**config.mk**
```make
export PLATFORM = ihp-sg13g2
export DESIGN_NAME = uart_rx_ctrl
export DESIGN_NICKNAME = d
export VERILOG_FILES = /design/src/rtl/uart_rx_ctrl.sv
export SDC_FILE = /design/constraint.sdc
export NUM_CORES = 1
export LEC_CHECK = 0
export ABC_CLOCK_PERIOD_IN_PS = 3200
export BUFFER_PORTS_ARGS = -buffer_cell sg13g2_buf_4
export CAP_MARGIN = 20
export CORE_MARGIN = 25
export CORE_UTILIZATION = 40
export CTS_BUF_LIST = sg13g2_buf_8
export CTS_CLUSTER_DIAMETER = 120
export DETAILED_ROUTE_END_ITERATION = 6
export SLEW_MARGIN = 15
export SYNTH_ARGS = -nofsm -noshare
export SYNTH_HDL_FRONTEND = slang
export SYNTH_SLANG_ARGS = --single-unit
```
**constraint.sdc**
```tcl
create_clock -name clk -period 3.2 [get_ports clk]
set_input_delay 0.32 -clock clk [delete_from_list [all_inputs] [get_ports clk]]
set_output_delay 0.32 -clock clk [all_outputs]
set_load 0.02 [all_outputs]
```
**src/rtl/uart_rx_ctrl.sv**
```systemverilog
// uart_rx_ctrl: UART receive sequencer driving an external 8-bit SIPO shift register.
// Synchronises rx_in, qualifies the start bit at mid-bit using 16x oversampling,
// strobes each data bit into the SIPO, checks the stop bit and holds the completed
// byte behind a valid/read handshake with sticky overrun.
// Optional feature: define UART_RX_PARITY_EN to add one even-parity bit (8E1);
// a parity mismatch is reported as a frame error and the byte is discarded.
module uart_rx_ctrl #(
  parameter int TICK_DIV = 27
) (
  input  logic       clk,
  input  logic       reset,
  input  logic       rx_in,
  input  logic [7:0] sipo_data,
  output logic       sipo_din,
  output logic       sipo_shift,
  output logic [7:0] rx_data,
  output logic       rx_valid,
  input  logic       rx_rd,
  output logic       rx_busy,
  output logic       frame_err,
  output logic       rx_overrun
);

  localparam int CNT_W = (TICK_DIV > 2) ? $clog2(TICK_DIV) : 1;

  typedef enum logic [2:0] {
    IDLE   = 3'd0,
    START  = 3'd1,
    DATA   = 3'd2,
    PARITY = 3'd3,
    STOP   = 3'd4
  } state_t;

  state_t           state_q, state_d;
  logic             sync1_q, rxs_q;
  logic [CNT_W-1:0] tick_cnt_q, tick_cnt_d;
  logic [3:0]       phase_q, phase_d;
  logic [2:0]       bit_idx_q, bit_idx_d;
  logic             sipo_din_q, sipo_din_d;
  logic             sipo_shift_q, sipo_shift_d;
  logic [7:0]       rx_data_q, rx_data_d;
  logic             rx_valid_q, rx_valid_d;
  logic             overrun_q, overrun_d;
  logic             frame_err_q, frame_err_d;
  logic             tick;
  logic             mid_sample;
  logic             stop_good;
`ifdef UART_RX_PARITY_EN
  logic             parity_err_q, parity_err_d;
`endif

  assign tick       = (tick_cnt_q == CNT_W'(TICK_DIV - 1));
  assign mid_sample = tick && (phase_q == 4'd15);

`ifdef UART_RX_PARITY_EN
  assign stop_good  = rxs_q && !parity_err_q;
`else
  assign stop_good  = rxs_q;
`endif

  // Two-flop synchroniser for the asynchronous line; resets to the idle level
  always_ff @(posedge clk or negedge reset) begin
    if (!reset) begin
      sync1_q <= 1'b1;
      rxs_q   <= 1'b1;
    end else begin
      sync1_q <= rx_in;
      rxs_q   <= sync1_q;
    end
  end

  // Receive state, counters and registered outputs
  always_ff @(posedge clk or negedge reset) begin
    if (!reset) begin
      state_q      <= IDLE;
      tick_cnt_q   <= '0;
      phase_q      <= 4'd0;
      bit_idx_q    <= 3'd0;
      sipo_din_q   <= 1'b1;
      sipo_shift_q <= 1'b0;
      rx_data_q    <= 8'h00;
      rx_valid_q   <= 1'b0;
      overrun_q    <= 1'b0;
      frame_err_q  <= 1'b0;
`ifdef UART_RX_PARITY_EN
      parity_err_q <= 1'b0;
`endif
    end else begin
      state_q      <= state_d;
      tick_cnt_q   <= tick_cnt_d;
      phase_q      <= phase_d;
      bit_idx_q    <= bit_idx_d;
      sipo_din_q   <= sipo_din_d;
      sipo_shift_q <= sipo_shift_d;
      rx_data_q    <= rx_data_d;
      rx_valid_q   <= rx_valid_d;
      overrun_q    <= overrun_d;
      frame_err_q  <= frame_err_d;
`ifdef UART_RX_PARITY_EN
      parity_err_q <= parity_err_d;
`endif
    end
  end

  // Next-state logic: frame sequencing, mid-bit sampling and the read handshake
  always_comb begin
    state_d      = state_q;
    tick_cnt_d   = tick ? '0 : tick_cnt_q + 1'b1;
    phase_d      = tick ? phase_q + 4'd1 : phase_q;
    bit_idx_d    = bit_idx_q;
    sipo_din_d   = sipo_din_q;
    sipo_shift_d = 1'b0;
    frame_err_d  = 1'b0;
    rx_data_d    = rx_data_q;
    rx_valid_d   = rx_rd ? 1'b0 : rx_valid_q;
    overrun_d    = rx_rd ? 1'b0 : overrun_q;
`ifdef UART_RX_PARITY_EN
    parity_err_d = parity_err_q;
`endif

    case (state_q)
      IDLE: begin
        if (!rxs_q) begin
          tick_cnt_d = '0;
          phase_d    = 4'd0;
          bit_idx_d  = 3'd0;
          state_d    = START;
        end
      end
      START: begin
        if (tick && (phase_q == 4'd7)) begin
          if (!rxs_q) begin
            phase_d = 4'd0;
            state_d = DATA;
          end else begin
            state_d = IDLE;
          end
        end
      end
      DATA: begin
        if (mid_sample) begin
          sipo_din_d   = rxs_q;
          sipo_shift_d = 1'b1;
          bit_idx_d    = bit_idx_q + 3'd1;
          if (bit_idx_q == 3'd7) begin
`ifdef UART_RX_PARITY_EN
            state_d = PARITY;
`else
            state_d = STOP;
`endif
          end
        end
      end
`ifdef UART_RX_PARITY_EN
      PARITY: begin
        if (mid_sample) begin
          parity_err_d = (^sipo_data) ^ rxs_q;
          state_d      = STOP;
        end
      end
`endif
      STOP: begin
        if (mid_sample) begin
          if (stop_good) begin
            rx_data_d  = sipo_data;
            rx_valid_d = 1'b1;
            if (rx_valid_q && !rx_rd) begin
              overrun_d = 1'b1;
            end
          end else begin
            frame_err_d = 1'b1;
          end
          state_d = IDLE;
        end
      end
      default: begin
        state_d = IDLE;
      end
    endcase
  end

  assign sipo_din   = sipo_din_q;
  assign sipo_shift = sipo_shift_q;
  assign rx_data    = rx_data_q;
  assign rx_valid   = rx_valid_q;
  assign rx_overrun = overrun_q;
  assign frame_err  = frame_err_q;
  assign rx_busy    = (state_q != IDLE);

endmodule
```
==> results of run 1 <==
[per-layer routing]
layer / up-vias / global-route usage, %
Metal1: 526 / -
Metal2: 435 / 10.2
Metal3: 11 / 5.70
Metal4: 0 / 0.0579
Metal5: - / 0
[kinds of logic after synthesis]
family	synth area share [%]
buffers and inverters	2.30
multiplexers	5.93
XOR/XNOR	3.56
AO/OA/AOI/OAI	7.11
AND/OR/NAND/NOR	21.1
flip-flops	60.0
[per-stage QoR]
| stage | cells | util (%) |
|---|---|---|
| after floorplan | 123 | - |
| after global placement | 153 | 48.4 |
| after detailed placement | 153 | 48.4 |
| after CTS | 164 | 52.2 |
| after global routing | 164 | 52.2 |
| final | 164 | 52.2 |
[cell type report]
type                       instances  area (µm²)  area share, %
sequential                        30        1470           47.9
multi-input combinational         84         922           30.0
timing repair buffer              33         421           13.7
clock buffer                       9         212           6.92
inverter                           6        32.7           1.06
clock inverter                     2        10.9          0.355
[registers in the layout, indices dropped and copies added (netlist names)]
name,count
rx_overrun,1
frame_err,1
sync1_q,1
tick_cnt_q,5
sipo_din,1
bit_idx_q,3
rx_valid,1
state_q,3
rxs_q,1
phase_q,4
sipo_shift,1
rx_data,8
[synthesized netlist by cell type]
master,number,area (µm²)
sg13g2_a21oi_2,1,14.5
sg13g2_a21o_1,1,12.7
sg13g2_nor2_1,12,87.1
sg13g2_or2_1,1,9.07
sg13g2_a22oi_1,1,10.8
sg13g2_inv_1,6,32.7
sg13g2_a21oi_1,6,54.4
sg13g2_mux2_1,8,145
sg13g2_and4_1,1,14.5
sg13g2_nand2b_1,7,63.5
sg13g2_buf_2,1,9.07
sg13g2_buf_1,2,14.5
sg13g2_nor3_1,3,27.2
sg13g2_nand2_2,2,21.8
sg13g2_nand4_1,4,43.5
sg13g2_nand3_1,3,27.2
sg13g2_nand2_1,7,50.8
sg13g2_xnor2_1,2,29.0
sg13g2_and2_1,1,9.07
sg13g2_o21ai_1,9,81.6
sg13g2_and3_1,1,12.7
sg13g2_nor4_2,3,65.3
sg13g2_nand3b_1,1,12.7
sg13g2_nor2b_1,3,27.2
sg13g2_xor2_1,4,58.1
sg13g2_nand2b_2,1,14.5
sg13g2_dfrbpq_1,30,1470
sg13g2_nor3_2,1,16.3
sg13g2_or3_1,1,12.7
[how the worst min path moves through the flow]
stage	slack, ns	start	end	depth (start not counted)
floorplan	0.18	sync1_q	rxs_q	0
global placement	0.19	sync1_q	rxs_q	0
detailed placement	0.19	sync1_q	rxs_q	0
CTS	0.20	sync1_q	rxs_q	0
global route	0.20	sync1_q	rxs_q	0
finish	0.19	sync1_q	rxs_q	0
[worst max-delay path, stage by stage, from the launching register on]
cell,delay (ns)
sg13g2_dfrbpq_1,0.20
sg13g2_nand2b_2,0.16
sg13g2_nor4_2,0.18
sg13g2_nand4_1,0.20
sg13g2_buf_1,0.22
sg13g2_mux2_1,0.18
[power groups by stage]
stage | Combinational (mW) | Sequential [mW] | Clock, mW
floorplan | 0.0789 | 0.615 | 0
global placement | 0.109 | 0.617 | 0
detailed placement | 0.112 | 0.621 | 0
CTS | 0.113 | 0.618 | 0.318
global route | 0.128 | 0.625 | 0.338
finish | 0.112 | 0.618 | 0.312
[cells in the final DEF (no fill, tap or decap)]
cell             Yosys  routed
sg13g2_nand2b_1      7       7
sg13g2_nand3b_1      1       1
sg13g2_nor3_1        3       3
sg13g2_a21o_1        1       1
sg13g2_mux2_1        8       8
sg13g2_xor2_1        4       4
sg13g2_or3_1         1       1
sg13g2_a22oi_1       1       1
sg13g2_buf_8         0       9
sg13g2_nand2_1       7       7
sg13g2_o21ai_1       9       9
sg13g2_nand2_2       2       2
sg13g2_buf_1         2       8
sg13g2_buf_4         0      25
sg13g2_a21oi_2       1       1
sg13g2_nor4_2        3       3
sg13g2_nor2b_1       3       3
sg13g2_xnor2_1       2       2
sg13g2_inv_1         6       8
sg13g2_nand3_1       3       3
sg13g2_and2_1        1       1
sg13g2_nor3_2        1       1
sg13g2_nand2b_2      1       1
sg13g2_a21oi_1       6       6
sg13g2_nor2_1       12      12
sg13g2_nand4_1       4       4
sg13g2_and3_1        1       1
sg13g2_or2_1         1       1
sg13g2_dfrbpq_1     30      30
sg13g2_and4_1        1       1
==> impl_metrics.prom, run 1 <==
# TYPE chip_impl_metric gauge
chip_impl_metric{name="syn_to_final_growth",unit="%"} 25.4
chip_impl_info{name="crit_path_end",value="rx_data[4]"} 1
chip_impl_info{name="cts_root_buffer",value="sg13g2_buf_8"} 1
chip_impl_metric{name="power_switching_share",unit="%"} 18.8
chip_impl_metric{name="timing.setup.tns",unit="ns"} 0
chip_impl_metric{name="cp.required",unit="ns"} 3.25
chip_impl_metric{name="final_design_area_no_fill",unit="µm²"} 3070
chip_impl_metric{name="chipHeight",unit="µm"} 128
chip_impl_metric{name="htreeDepth",unit=""} 3
chip_impl_metric{name="slew_viol_final",unit=""} 0
chip_impl_metric{name="postSynthCellCount",unit=""} 123
chip_impl_metric{name="dieArea",unit="µm²"} 16400
chip_impl_info{name="tritoncts",value="built"} 1
chip_impl_info{name="outcome",value="complete, no violations"} 1
chip_impl_metric{name="dp.final_hpwl",unit="mm"} 3.14
chip_impl_metric{name="portion_of_the_post_synthesis_area_used_by_sequential_elements",unit="%"} 60.0
chip_impl_metric{name="comb_power_share",unit="%"} 10.8
chip_impl_metric{name="placed_cell_area",unit="µm²"} 2840
chip_impl_metric{name="maxCapViolCount",unit=""} 0
chip_impl_metric{name="p_total",unit="mW"} 1.04
chip_impl_info{name="hold_class",value="register to register"} 1
chip_impl_metric{name="power_per_cell_area",unit="nW/µm²"} 340
chip_impl_metric{name="clock_tree.buffer_depth",unit=""} 2
chip_impl_info{name="rsz0062_at_grt",value="false"} 1
chip_impl_metric{name="ant_nets",unit=""} 0
chip_impl_metric{name="final_layout_size_suffix_gt1_share",unit="%"} 25.6
chip_impl_metric{name="fp-row-count",unit=""} 20
chip_impl_metric{name="grt_remaining_overflow",unit=""} 0
chip_impl_metric{name="synth_area",unit="µm²"} 2450
chip_impl_metric{name="final.setup_skew",unit="ns"} 0.00214
chip_impl_metric{name="worst_slew_margin_rel",unit="%"} 82.8
chip_impl_info{name="endpoint_kind",value="register"} 1
chip_impl_metric{name="routed_via_count",unit=""} 972
chip_impl_metric{name="portBuffers",unit=""} 25
chip_impl_metric{name="cell_internal_pwr",unit="mW"} 0.845
chip_impl_metric{name="minimum_clock_period",unit="ns"} 1.26
chip_impl_metric{name="final_net_count",unit=""} 176
chip_impl_metric{name="power.clock.fraction",unit="%"} 29.9
chip_impl_metric{name="gpl.final_weighted_congestion",unit=""} 0.486
chip_impl_metric{name="holdWs",unit="ns"} 0.192
chip_impl_metric{name="cts_hold_buf",unit=""} 0
chip_impl_metric{name="worst_ep_arrival_time",unit="ns"} 1.31
chip_impl_metric{name="synth-seq-cells",unit=""} 30
chip_impl_metric{name="initial_core_util",unit="%"} 41.6
chip_impl_metric{name="power.switching",unit="mW"} 0.196
chip_impl_metric{name="yosys_warnings",unit=""} 1
chip_impl_metric{name="crit_path_max_fanout",unit=""} 8
chip_impl_metric{name="antenna_found_initial",unit=""} 0
chip_impl_metric{name="cts_resized",unit=""} 0
chip_impl_metric{name="worstMarginPinSlew",unit="ns"} 0.432
chip_impl_metric{name="period_share",unit="%"} 39.3
chip_impl_metric{name="metal4WireLength",unit="µm"} 78
chip_impl_info{name="crit_start",value="tick_cnt_q[2]"} 1
chip_impl_metric{name="clkSinkCount",unit=""} 30
chip_impl_metric{name="grt_pass1_wl",unit="mm"} 6.65
chip_impl_metric{name="firstDrtPassIters",unit=""} 4
chip_impl_metric{name="fill_cells",unit=""} 332
chip_impl_metric{name="routed_wl",unit="mm"} 4.04
chip_impl_metric{name="drt-wirelength-per-cell",unit="µm"} 24.6
chip_impl_metric{name="final_critical_path_setup_slack",unit="ns"} 1.94
chip_impl_metric{name="largest_net_degree_at_the_start_of_global_routing",unit=""} 9
chip_impl_metric{name="pin_count",unit=""} 26
chip_impl_info{name="critical_register_to_register_path_startpoint",value="tick_cnt_q[2]"} 1
chip_impl_metric{name="drt-vias-per-instance",unit=""} 5.93
chip_impl_metric{name="reg2regPathDepth",unit=""} 5
chip_impl_metric{name="worst-r2r-setup-slack",unit="ns"} 1.94
chip_impl_metric{name="vdd.ir_drop.worst",unit="mV"} 3.28
chip_impl_metric{name="vias_in_the_first_global_route",unit=""} 1086
chip_impl_metric{name="timing.final.setup_violations",unit=""} 0
chip_impl_metric{name="synth.avg_cell_area",unit="µm²"} 19.9
chip_impl_metric{name="leakagePower",unit="nW"} 194
chip_impl_metric{name="syn_nets",unit=""} 135
chip_impl_metric{name="yosys.cell_types.count",unit=""} 29
chip_impl_metric{name="die_x",unit="µm"} 128
chip_impl_metric{name="detail_route.drc_violations",unit=""} 0
chip_impl_metric{name="route.layer.metal2.wl",unit="mm"} 2.39
chip_impl_metric{name="core_area",unit="µm²"} 5880
chip_impl_metric{name="seq_power_share",unit="%"} 59.3
chip_impl_metric{name="number_of_max_fanout_violations_in_the_final_report",unit=""} 0
chip_impl_info{name="timing.setup.critical_path_class",value="register to register"} 1
chip_impl_metric{name="cts_made_buffers",unit=""} 9
chip_impl_metric{name="metal3_wirelength",unit="mm"} 1.57
chip_impl_metric{name="cts.reportedPaths.clkPinSlew",unit="ns"} 0.02
chip_impl_metric{name="number_of_post_cts_setup_repair_buffers",unit=""} 0
chip_impl_metric{name="globalRouteTotalUtil",unit="%"} 3.86
chip_impl_info{name="r2r_end",value="rx_data[4]"} 1
chip_impl_metric{name="clk_latency",unit="ns"} 0.17
chip_impl_info{name="maxUsedRoutingLayer",value="Metal4"} 1
chip_impl_metric{name="pre_cts_slack",unit="ns"} 1.94
chip_impl_metric{name="tapCellCount",unit=""} 0
chip_impl_metric{name="final_hold_viol_count",unit=""} 0
chip_impl_metric{name="achievable-frequency",unit="MHz"} 794
chip_impl_info{name="sort_of_element_at_the_start_of_the_critical_path",value="register"} 1
chip_impl_metric{name="initialDrtViolationCount",unit=""} 54
chip_impl_metric{name="diodes",unit=""} 0
Note: power is estimated with default switching activity, not from simulation.
==> run 2, diff against run 1 <==
--- a/config.mk
+++ b/config.mk
@@ -5,7 +5,7 @@
 export SDC_FILE = /design/constraint.sdc
 export NUM_CORES = 1
 export LEC_CHECK = 0
-export ABC_CLOCK_PERIOD_IN_PS = 3200
+export ABC_CLOCK_PERIOD_IN_PS = 1100
 export BUFFER_PORTS_ARGS = -buffer_cell sg13g2_buf_4
 export CAP_MARGIN = 20
 export CORE_MARGIN = 25
==> constraint.sdc (replaced) <==
create_clock -name clk -period 1.1 [get_ports clk]
set_input_delay 0.11 -clock clk [delete_from_list [all_inputs] [get_ports clk]]
set_output_delay 0.11 -clock clk [all_outputs]
set_load 0.02 [all_outputs]
==> impl_metrics.prom, run 2 (synthesized netlist as in run 1, its figures left out) <==
# TYPE chip_impl_metric gauge
chip_impl_metric{name="detail_route.drc_violations",unit=""} 0
chip_impl_metric{name="period_share",unit="%"} 95.0
chip_impl_metric{name="clock_tree.buffer_depth",unit=""} 2
chip_impl_metric{name="leakagePower",unit="nW"} 185
chip_impl_info{name="timing.setup.critical_path_class",value="register to register"} 1
chip_impl_metric{name="drt-wirelength-per-cell",unit="µm"} 23.5
chip_impl_info{name="most_frequent_standard_cell_in_the_layout_excluding_fill_and_tap_cells",value="sg13g2_dfrbpq_1"} 1
chip_impl_metric{name="minimum_clock_period",unit="ns"} 1.05
chip_impl_metric{name="antenna_found_initial",unit=""} 0
chip_impl_metric{name="worst_path_largest_cell_delay",unit="ns"} 0.17
chip_impl_metric{name="worst_ep_arrival_time",unit="ns"} 1.10
chip_impl_metric{name="grt_remaining_overflow",unit=""} 0
chip_impl_info{name="endpoint_kind",value="register"} 1
chip_impl_metric{name="worstMarginPinSlew",unit="ns"} 0.282
chip_impl_metric{name="route.layer.metal2.wl",unit="mm"} 2.60
chip_impl_metric{name="clkSinkCount",unit=""} 30
chip_impl_metric{name="htreeDepth",unit=""} 3
chip_impl_metric{name="core_area",unit="µm²"} 5880
chip_impl_metric{name="maxCapViolCount",unit=""} 0
chip_impl_metric{name="routed_via_count",unit=""} 1013
chip_impl_metric{name="firstDrtPassIters",unit=""} 4
chip_impl_metric{name="fp-row-count",unit=""} 20
chip_impl_metric{name="portBuffers",unit=""} 25
chip_impl_metric{name="grt_pass1_wl",unit="mm"} 6.72
chip_impl_metric{name="syn_to_final_growth",unit="%"} 31.4
chip_impl_info{name="sort_of_element_at_the_start_of_the_critical_path",value="register"} 1
chip_impl_metric{name="final.setup_skew",unit="ns"} 0.00144
chip_impl_metric{name="drt-vias-per-instance",unit=""} 5.57
chip_impl_info{name="outcome",value="complete, no violations"} 1
chip_impl_metric{name="timing.final.setup_violations",unit=""} 0
chip_impl_metric{name="crit_path_max_fanout",unit=""} 8
chip_impl_metric{name="die_x",unit="µm"} 128
chip_impl_metric{name="chipHeight",unit="µm"} 128
chip_impl_info{name="path_cells",value="nand2b_2 > nor4_2 > nand4_1 > buf_4 > mux2_1"} 1
chip_impl_metric{name="globalRouteTotalUtil",unit="%"} 4.01
chip_impl_metric{name="routed_wl",unit="mm"} 4.28
chip_impl_metric{name="cts_hold_buf",unit=""} 0
chip_impl_metric{name="gpl.final_weighted_congestion",unit=""} 0.487
chip_impl_metric{name="dieArea",unit="µm²"} 16400
chip_impl_metric{name="vias_in_the_first_global_route",unit=""} 1070
chip_impl_info{name="layout.cells.most_common_list",value="sg13g2_dfrbpq_1, sg13g2_buf_4, sg13g2_buf_1, sg13g2_nor2_1"} 1
chip_impl_metric{name="placed_cell_area",unit="µm²"} 2930
chip_impl_metric{name="metal4WireLength",unit="µm"} 72
chip_impl_metric{name="final_design_area_no_fill",unit="µm²"} 3220
chip_impl_metric{name="cts_made_buffers",unit=""} 9
chip_impl_metric{name="final_critical_path_setup_slack",unit="ns"} 0.0547
chip_impl_metric{name="cp.required",unit="ns"} 1.15
chip_impl_metric{name="largest_register_ff_count",unit=""} 8
chip_impl_metric{name="diodes",unit=""} 0
chip_impl_metric{name="dp.final_hpwl",unit="mm"} 3.23
chip_impl_info{name="hold_class",value="primary input to register"} 1
chip_impl_metric{name="pre_cts_slack",unit="ns"} -0.000331
chip_impl_metric{name="slew_viol_final",unit=""} 0
chip_impl_metric{name="tapCellCount",unit=""} 0
chip_impl_metric{name="final_hold_viol_count",unit=""} 0
chip_impl_metric{name="clk_latency",unit="ns"} 0.17
chip_impl_metric{name="vdd.ir_drop.worst",unit="mV"} 6.63
chip_impl_metric{name="achievable-frequency",unit="MHz"} 957
chip_impl_metric{name="cell_count_after_placement",unit=""} 165
chip_impl_info{name="cts_root_buffer",value="sg13g2_buf_8"} 1
chip_impl_metric{name="final_cell_count_no_fill",unit=""} 182
chip_impl_metric{name="final_net_count",unit=""} 194
chip_impl_info{name="tritoncts",value="built"} 1
chip_impl_metric{name="initial_core_util",unit="%"} 41.6
chip_impl_metric{name="final_layout_size_suffix_gt1_share",unit="%"} 25.8
chip_impl_info{name="crit_slowest_cell",value="sg13g2_dfrbpq_1"} 1
chip_impl_metric{name="metal3_wirelength",unit="mm"} 1.61
chip_impl_metric{name="power_per_cell_area",unit="nW/µm²"} 964
chip_impl_metric{name="initialDrtViolationCount",unit=""} 50
chip_impl_metric{name="cts.reportedPaths.clkPinSlew",unit="ns"} 0.02
chip_impl_metric{name="worst_slew_margin_rel",unit="%"} 88.8
chip_impl_metric{name="pin_count",unit=""} 26
chip_impl_metric{name="finish.utilization",unit="%"} 54.7
chip_impl_metric{name="largest_net_degree_at_the_start_of_global_routing",unit=""} 9
chip_impl_metric{name="ant_nets",unit=""} 0
chip_impl_metric{name="number_of_max_fanout_violations_in_the_final_report",unit=""} 0
chip_impl_info{name="rsz0062_at_grt",value="true"} 1
run 2: path summary, 6_finish.rpt:
path / from / end / slack (ns) / cells past startpoint
max: tick_cnt_q[2] / rx_data[6] / 0.05 / 5
min: rx_in / sync1_q / 0.06 / 2
max reg2reg: tick_cnt_q[2] / rx_data[6] / 0.05 / 5
min reg2reg: sync1_q / rxs_q / 0.19 / 0
max in group asynchronous: reset / bit_idx_q[0] / 0.68 / 2
min in group asynchronous: reset / tick_cnt_q[2] / 0.14 / 1
run 2: critical path, delay by kind of cell, from the launching register on:
family / cells / cell delay [ns]
DFF: 1 / 0.17
muxes: 1 / 0.14
and+or+nand+nor: 3 / 0.46
buffers and inverters: 1 / 0.15
run 2: layout make-up:
| class | instances | area, µm² |
|---|---|---|
| Sequential cell | 30 | 1470 |
| Clock inverter | 2 | 10.9 |
| Multi-Input combinational cell | 84 | 927 |
| Clock buffer | 9 | 212 |
| Fill cell | 344 | 2660 |
| Timing Repair Buffer | 51 | 562 |
| Inverter | 6 | 32.7 |
run 2: power breakdown:
part	internal (mW)	switching [mW]
Combinational	0.220	0.223
Clock	0.603	0.309
Sequential	1.68	0.0642
run 2: timing repair:
action | 4_1_cts | 5_1_grt
setup buffers | 0 | 6
resized for setup | 1 | 3
pin swaps | 0 | 6
setup endpoints to repair | 8 | 16
run 2: routing by layer:
| layer | up-vias | global-route usage, % | part of all wire [%] |
|---|---|---|---|
| Metal3 | 13 | 5.37 | 38 |
| Metal5 | - | 0 | 0.047 |
| Metal2 | 433 | 11.4 | 61 |
| Metal1 | 565 | - | - |
| Metal4 | 2 | 0 | 1.7 |
run 2: metrics by stage:
stage | hold WS [ns] | TNS, ns | total power [mW]
4_1_cts | 0.0493 | 0 | 3.10
6_report | 0.0563 | 0 | 3.10
3_3_place_gp | 0.185 | 0 | 2.16
2_1_floorplan | 0.161 | 0 | 2.02
5_1_grt | 0.0423 | -0.190 | 3.23
3_5_place_dp | 0.189 | -0.000331 | 2.18
==> run 3, diff against run 2 <==
--- a/config.mk
+++ b/config.mk
@@ -6,13 +6,13 @@
 export NUM_CORES = 1
 export LEC_CHECK = 0
 export ABC_CLOCK_PERIOD_IN_PS = 1100
-export BUFFER_PORTS_ARGS = -buffer_cell sg13g2_buf_4
 export CAP_MARGIN = 20
 export CORE_MARGIN = 25
 export CORE_UTILIZATION = 40
 export CTS_BUF_LIST = sg13g2_buf_8
 export CTS_CLUSTER_DIAMETER = 120
 export DETAILED_ROUTE_END_ITERATION = 6
+export DONT_BUFFER_PORTS = 1
 export SLEW_MARGIN = 15
 export SYNTH_ARGS = -nofsm -noshare
 export SYNTH_HDL_FRONTEND = slang
==> impl_metrics.prom, run 3 (synthesized netlist as in run 1, its figures left out) <==
# TYPE chip_impl_metric gauge
chip_impl_metric{name="portBuffers",unit=""} 0
chip_impl_metric{name="final.setup_skew",unit="ns"} 0.00301
chip_impl_metric{name="die_x",unit="µm"} 128
chip_impl_metric{name="placed_cell_area",unit="µm²"} 2570
chip_impl_metric{name="routed_wl",unit="mm"} 3.90
chip_impl_info{name="cts_root_buffer",value="sg13g2_buf_8"} 1
chip_impl_metric{name="initial_core_util",unit="%"} 41.6
chip_impl_metric{name="detail_route.drc_violations",unit=""} 0
chip_impl_metric{name="seq_power_share",unit="%"} 57.8
chip_impl_metric{name="minimum_clock_period",unit="ns"} 1.02
chip_impl_metric{name="grt_pass1_wl",unit="mm"} 6.29
chip_impl_metric{name="power_per_cell_area",unit="nW/µm²"} 1070
chip_impl_metric{name="timing.final.setup_violations",unit=""} 0
chip_impl_metric{name="pin_count",unit=""} 26
chip_impl_metric{name="globalRouteTotalUtil",unit="%"} 3.57
chip_impl_metric{name="worst-r2r-setup-slack",unit="ns"} 0.08
chip_impl_metric{name="cp.required",unit="ns"} 1.15
chip_impl_info{name="hold_class",value="primary input to async pin"} 1
chip_impl_info{name="rsz0062_at_grt",value="true"} 1
chip_impl_metric{name="firstDrtPassIters",unit=""} 4
chip_impl_metric{name="cell_internal_pwr",unit="mW"} 2.47
chip_impl_metric{name="grt_remaining_overflow",unit=""} 0
chip_impl_metric{name="crit_path_max_fanout",unit=""} 8
chip_impl_metric{name="vias_in_the_first_global_route",unit=""} 955
chip_impl_metric{name="power.clock.fraction",unit="%"} 29.9
chip_impl_info{name="most_frequent_standard_cell_in_the_layout_excluding_fill_and_tap_cells",value="sg13g2_dfrbpq_1"} 1
chip_impl_metric{name="gpl.final_weighted_congestion",unit=""} 0.486
chip_impl_metric{name="cts_made_buffers",unit=""} 9
chip_impl_metric{name="period_share",unit="%"} 93.0
chip_impl_metric{name="drt-vias-per-instance",unit=""} 6.20
chip_impl_metric{name="achievable-frequency",unit="MHz"} 977
chip_impl_metric{name="largest_net_degree_at_the_start_of_global_routing",unit=""} 31
chip_impl_metric{name="largest_register_ff_count",unit=""} 8
chip_impl_metric{name="clkSinkCount",unit=""} 30
chip_impl_metric{name="diodes",unit=""} 0
chip_impl_metric{name="htreeDepth",unit=""} 3
chip_impl_metric{name="antenna_found_initial",unit=""} 0
chip_impl_metric{name="final_layout_size_suffix_gt1_share",unit="%"} 14.5
chip_impl_metric{name="ant_nets",unit=""} 0
chip_impl_metric{name="clk_latency",unit="ns"} 0.17
chip_impl_info{name="sort_of_element_at_the_start_of_the_critical_path",value="register"} 1
chip_impl_metric{name="worst_slew_margin_rel",unit="%"} 88.6
chip_impl_metric{name="power_switching_share",unit="%"} 18.7
chip_impl_metric{name="final_hold_viol_count",unit=""} 0
chip_impl_metric{name="dp.final_hpwl",unit="mm"} 3.02
chip_impl_metric{name="final_design_area_no_fill",unit="µm²"} 2840
chip_impl_metric{name="cts.reportedPaths.clkPinSlew",unit="ns"} 0.03
chip_impl_info{name="endpoint_kind",value="register"} 1
chip_impl_metric{name="clock_tree.buffer_depth",unit=""} 2
chip_impl_metric{name="number_of_max_fanout_violations_in_the_final_report",unit=""} 0
chip_impl_metric{name="comb_power_share",unit="%"} 12.3
chip_impl_info{name="tritoncts",value="built"} 1
chip_impl_metric{name="chipHeight",unit="µm"} 128
chip_impl_metric{name="fill_cells",unit=""} 343
chip_impl_info{name="layout.cells.most_common_list",value="sg13g2_dfrbpq_1, sg13g2_buf_1, sg13g2_nor2_1, sg13g2_buf_8, sg13g2_o21ai_1"} 1
chip_impl_metric{name="fp-row-count",unit=""} 20
chip_impl_metric{name="worst_ep_arrival_time",unit="ns"} 1.07
chip_impl_metric{name="core_area",unit="µm²"} 5880
chip_impl_metric{name="dieArea",unit="µm²"} 16400
chip_impl_metric{name="drt-wirelength-per-cell",unit="µm"} 25.6
chip_impl_metric{name="syn_to_final_growth",unit="%"} 15.9
chip_impl_metric{name="slew_viol_final",unit=""} 0
chip_impl_metric{name="maxCapViolCount",unit=""} 0
chip_impl_metric{name="routed_via_count",unit=""} 942
chip_impl_metric{name="initialDrtViolationCount",unit=""} 46
chip_impl_metric{name="leakagePower",unit="nW"} 206
chip_impl_metric{name="tapCellCount",unit=""} 0
chip_impl_info{name="outcome",value="complete, no violations"} 1
chip_impl_metric{name="vdd.ir_drop.worst",unit="mV"} 13.1
chip_impl_metric{name="worstMarginPinSlew",unit="ns"} 0.285
chip_impl_metric{name="final_net_count",unit=""} 164
chip_impl_metric{name="timing.setup.tns",unit="ns"} 0
chip_impl_info{name="timing.setup.critical_path_class",value="register to register"} 1
chip_impl_metric{name="finish.utilization",unit="%"} 48.3
chip_impl_metric{name="power.switching",unit="mW"} 0.566
-- run 3: power by group through the flow --
stage	clock (mW)	combinational [mW]	sequential [mW]
floorplan	0	0.230	1.79
global placement	0	0.346	1.76
detailed placement	0	0.370	1.76
CTS	0.923	0.373	1.75
global route	0.974	0.424	1.76
finish	0.907	0.373	1.75
-- run 3: layout make-up --
type / count / area, µm² / area share, %
flip-flops and latches: 30 / 1470 / 51.8
multi-input cells: 84 / 922 / 32.5
clock buffers: 9 / 212 / 7.48
repair buffers: 21 / 191 / 6.71
inverters: 6 / 32.7 / 1.15
clock inverters: 2 / 10.9 / 0.384
-- run 3: repair_timing --
item | CTS | global route
setup buffers | 0 | 3
setup endpoints to repair | 0 | 13
gates resized for setup | 0 | 3
hold buffers | 1 | 0
hold endpoints to repair | 1 | 0
-- run 3: final timing paths --
path | startpoint | endpoint | cells after the start
setup / recovery | tick_cnt_q[2] | rx_data[4] | 5
max in group asynchronous | reset | bit_idx_q[0] | 0
hold / removal | reset | tick_cnt_q[0] | 0
setup reg to reg | tick_cnt_q[2] | rx_data[4] | 5
min in group clk | sipo_data[2] | rx_data[2] | 1
hold reg to reg | sync1_q | rxs_q | 0
-- run 3: layer usage --
metal	GRT usage (%)	wire [µm]	share of wire, %	vias to the layer above
Metal1	-	-	-	502
Metal2	10.2	2370	61	434
Metal3	4.77	1500	38	6
Metal4	0	23	0.59	0
Metal5	0	0	0	-
-- run 3: stage by stage --
stage / setup slack [ns] / power, mW / std cells / hold WS, ns
3_3_place_gp: 0.0447 / 2.10 / 137 / 0.163
5_1_grt: -0.00326 / 3.16 / 152 / 0.0467
2_1_floorplan: 0.0544 / 2.02 / 123 / 0.161
3_5_place_dp: 0.0131 / 2.13 / 137 / 0.163
4_1_cts: 0.000218 / 3.05 / 149 / 0.0563
6_report: 0.0769 / 3.03 / 152 / 0.0426
-- run 3: critical path, cell delays in order, from the launching register on --
cell,delay (ns)
sg13g2_dfrbpq_1,0.17
sg13g2_nand2b_2,0.14
sg13g2_nor4_2,0.17
sg13g2_nand4_1,0.15
sg13g2_buf_4,0.14
sg13g2_mux2_1,0.14
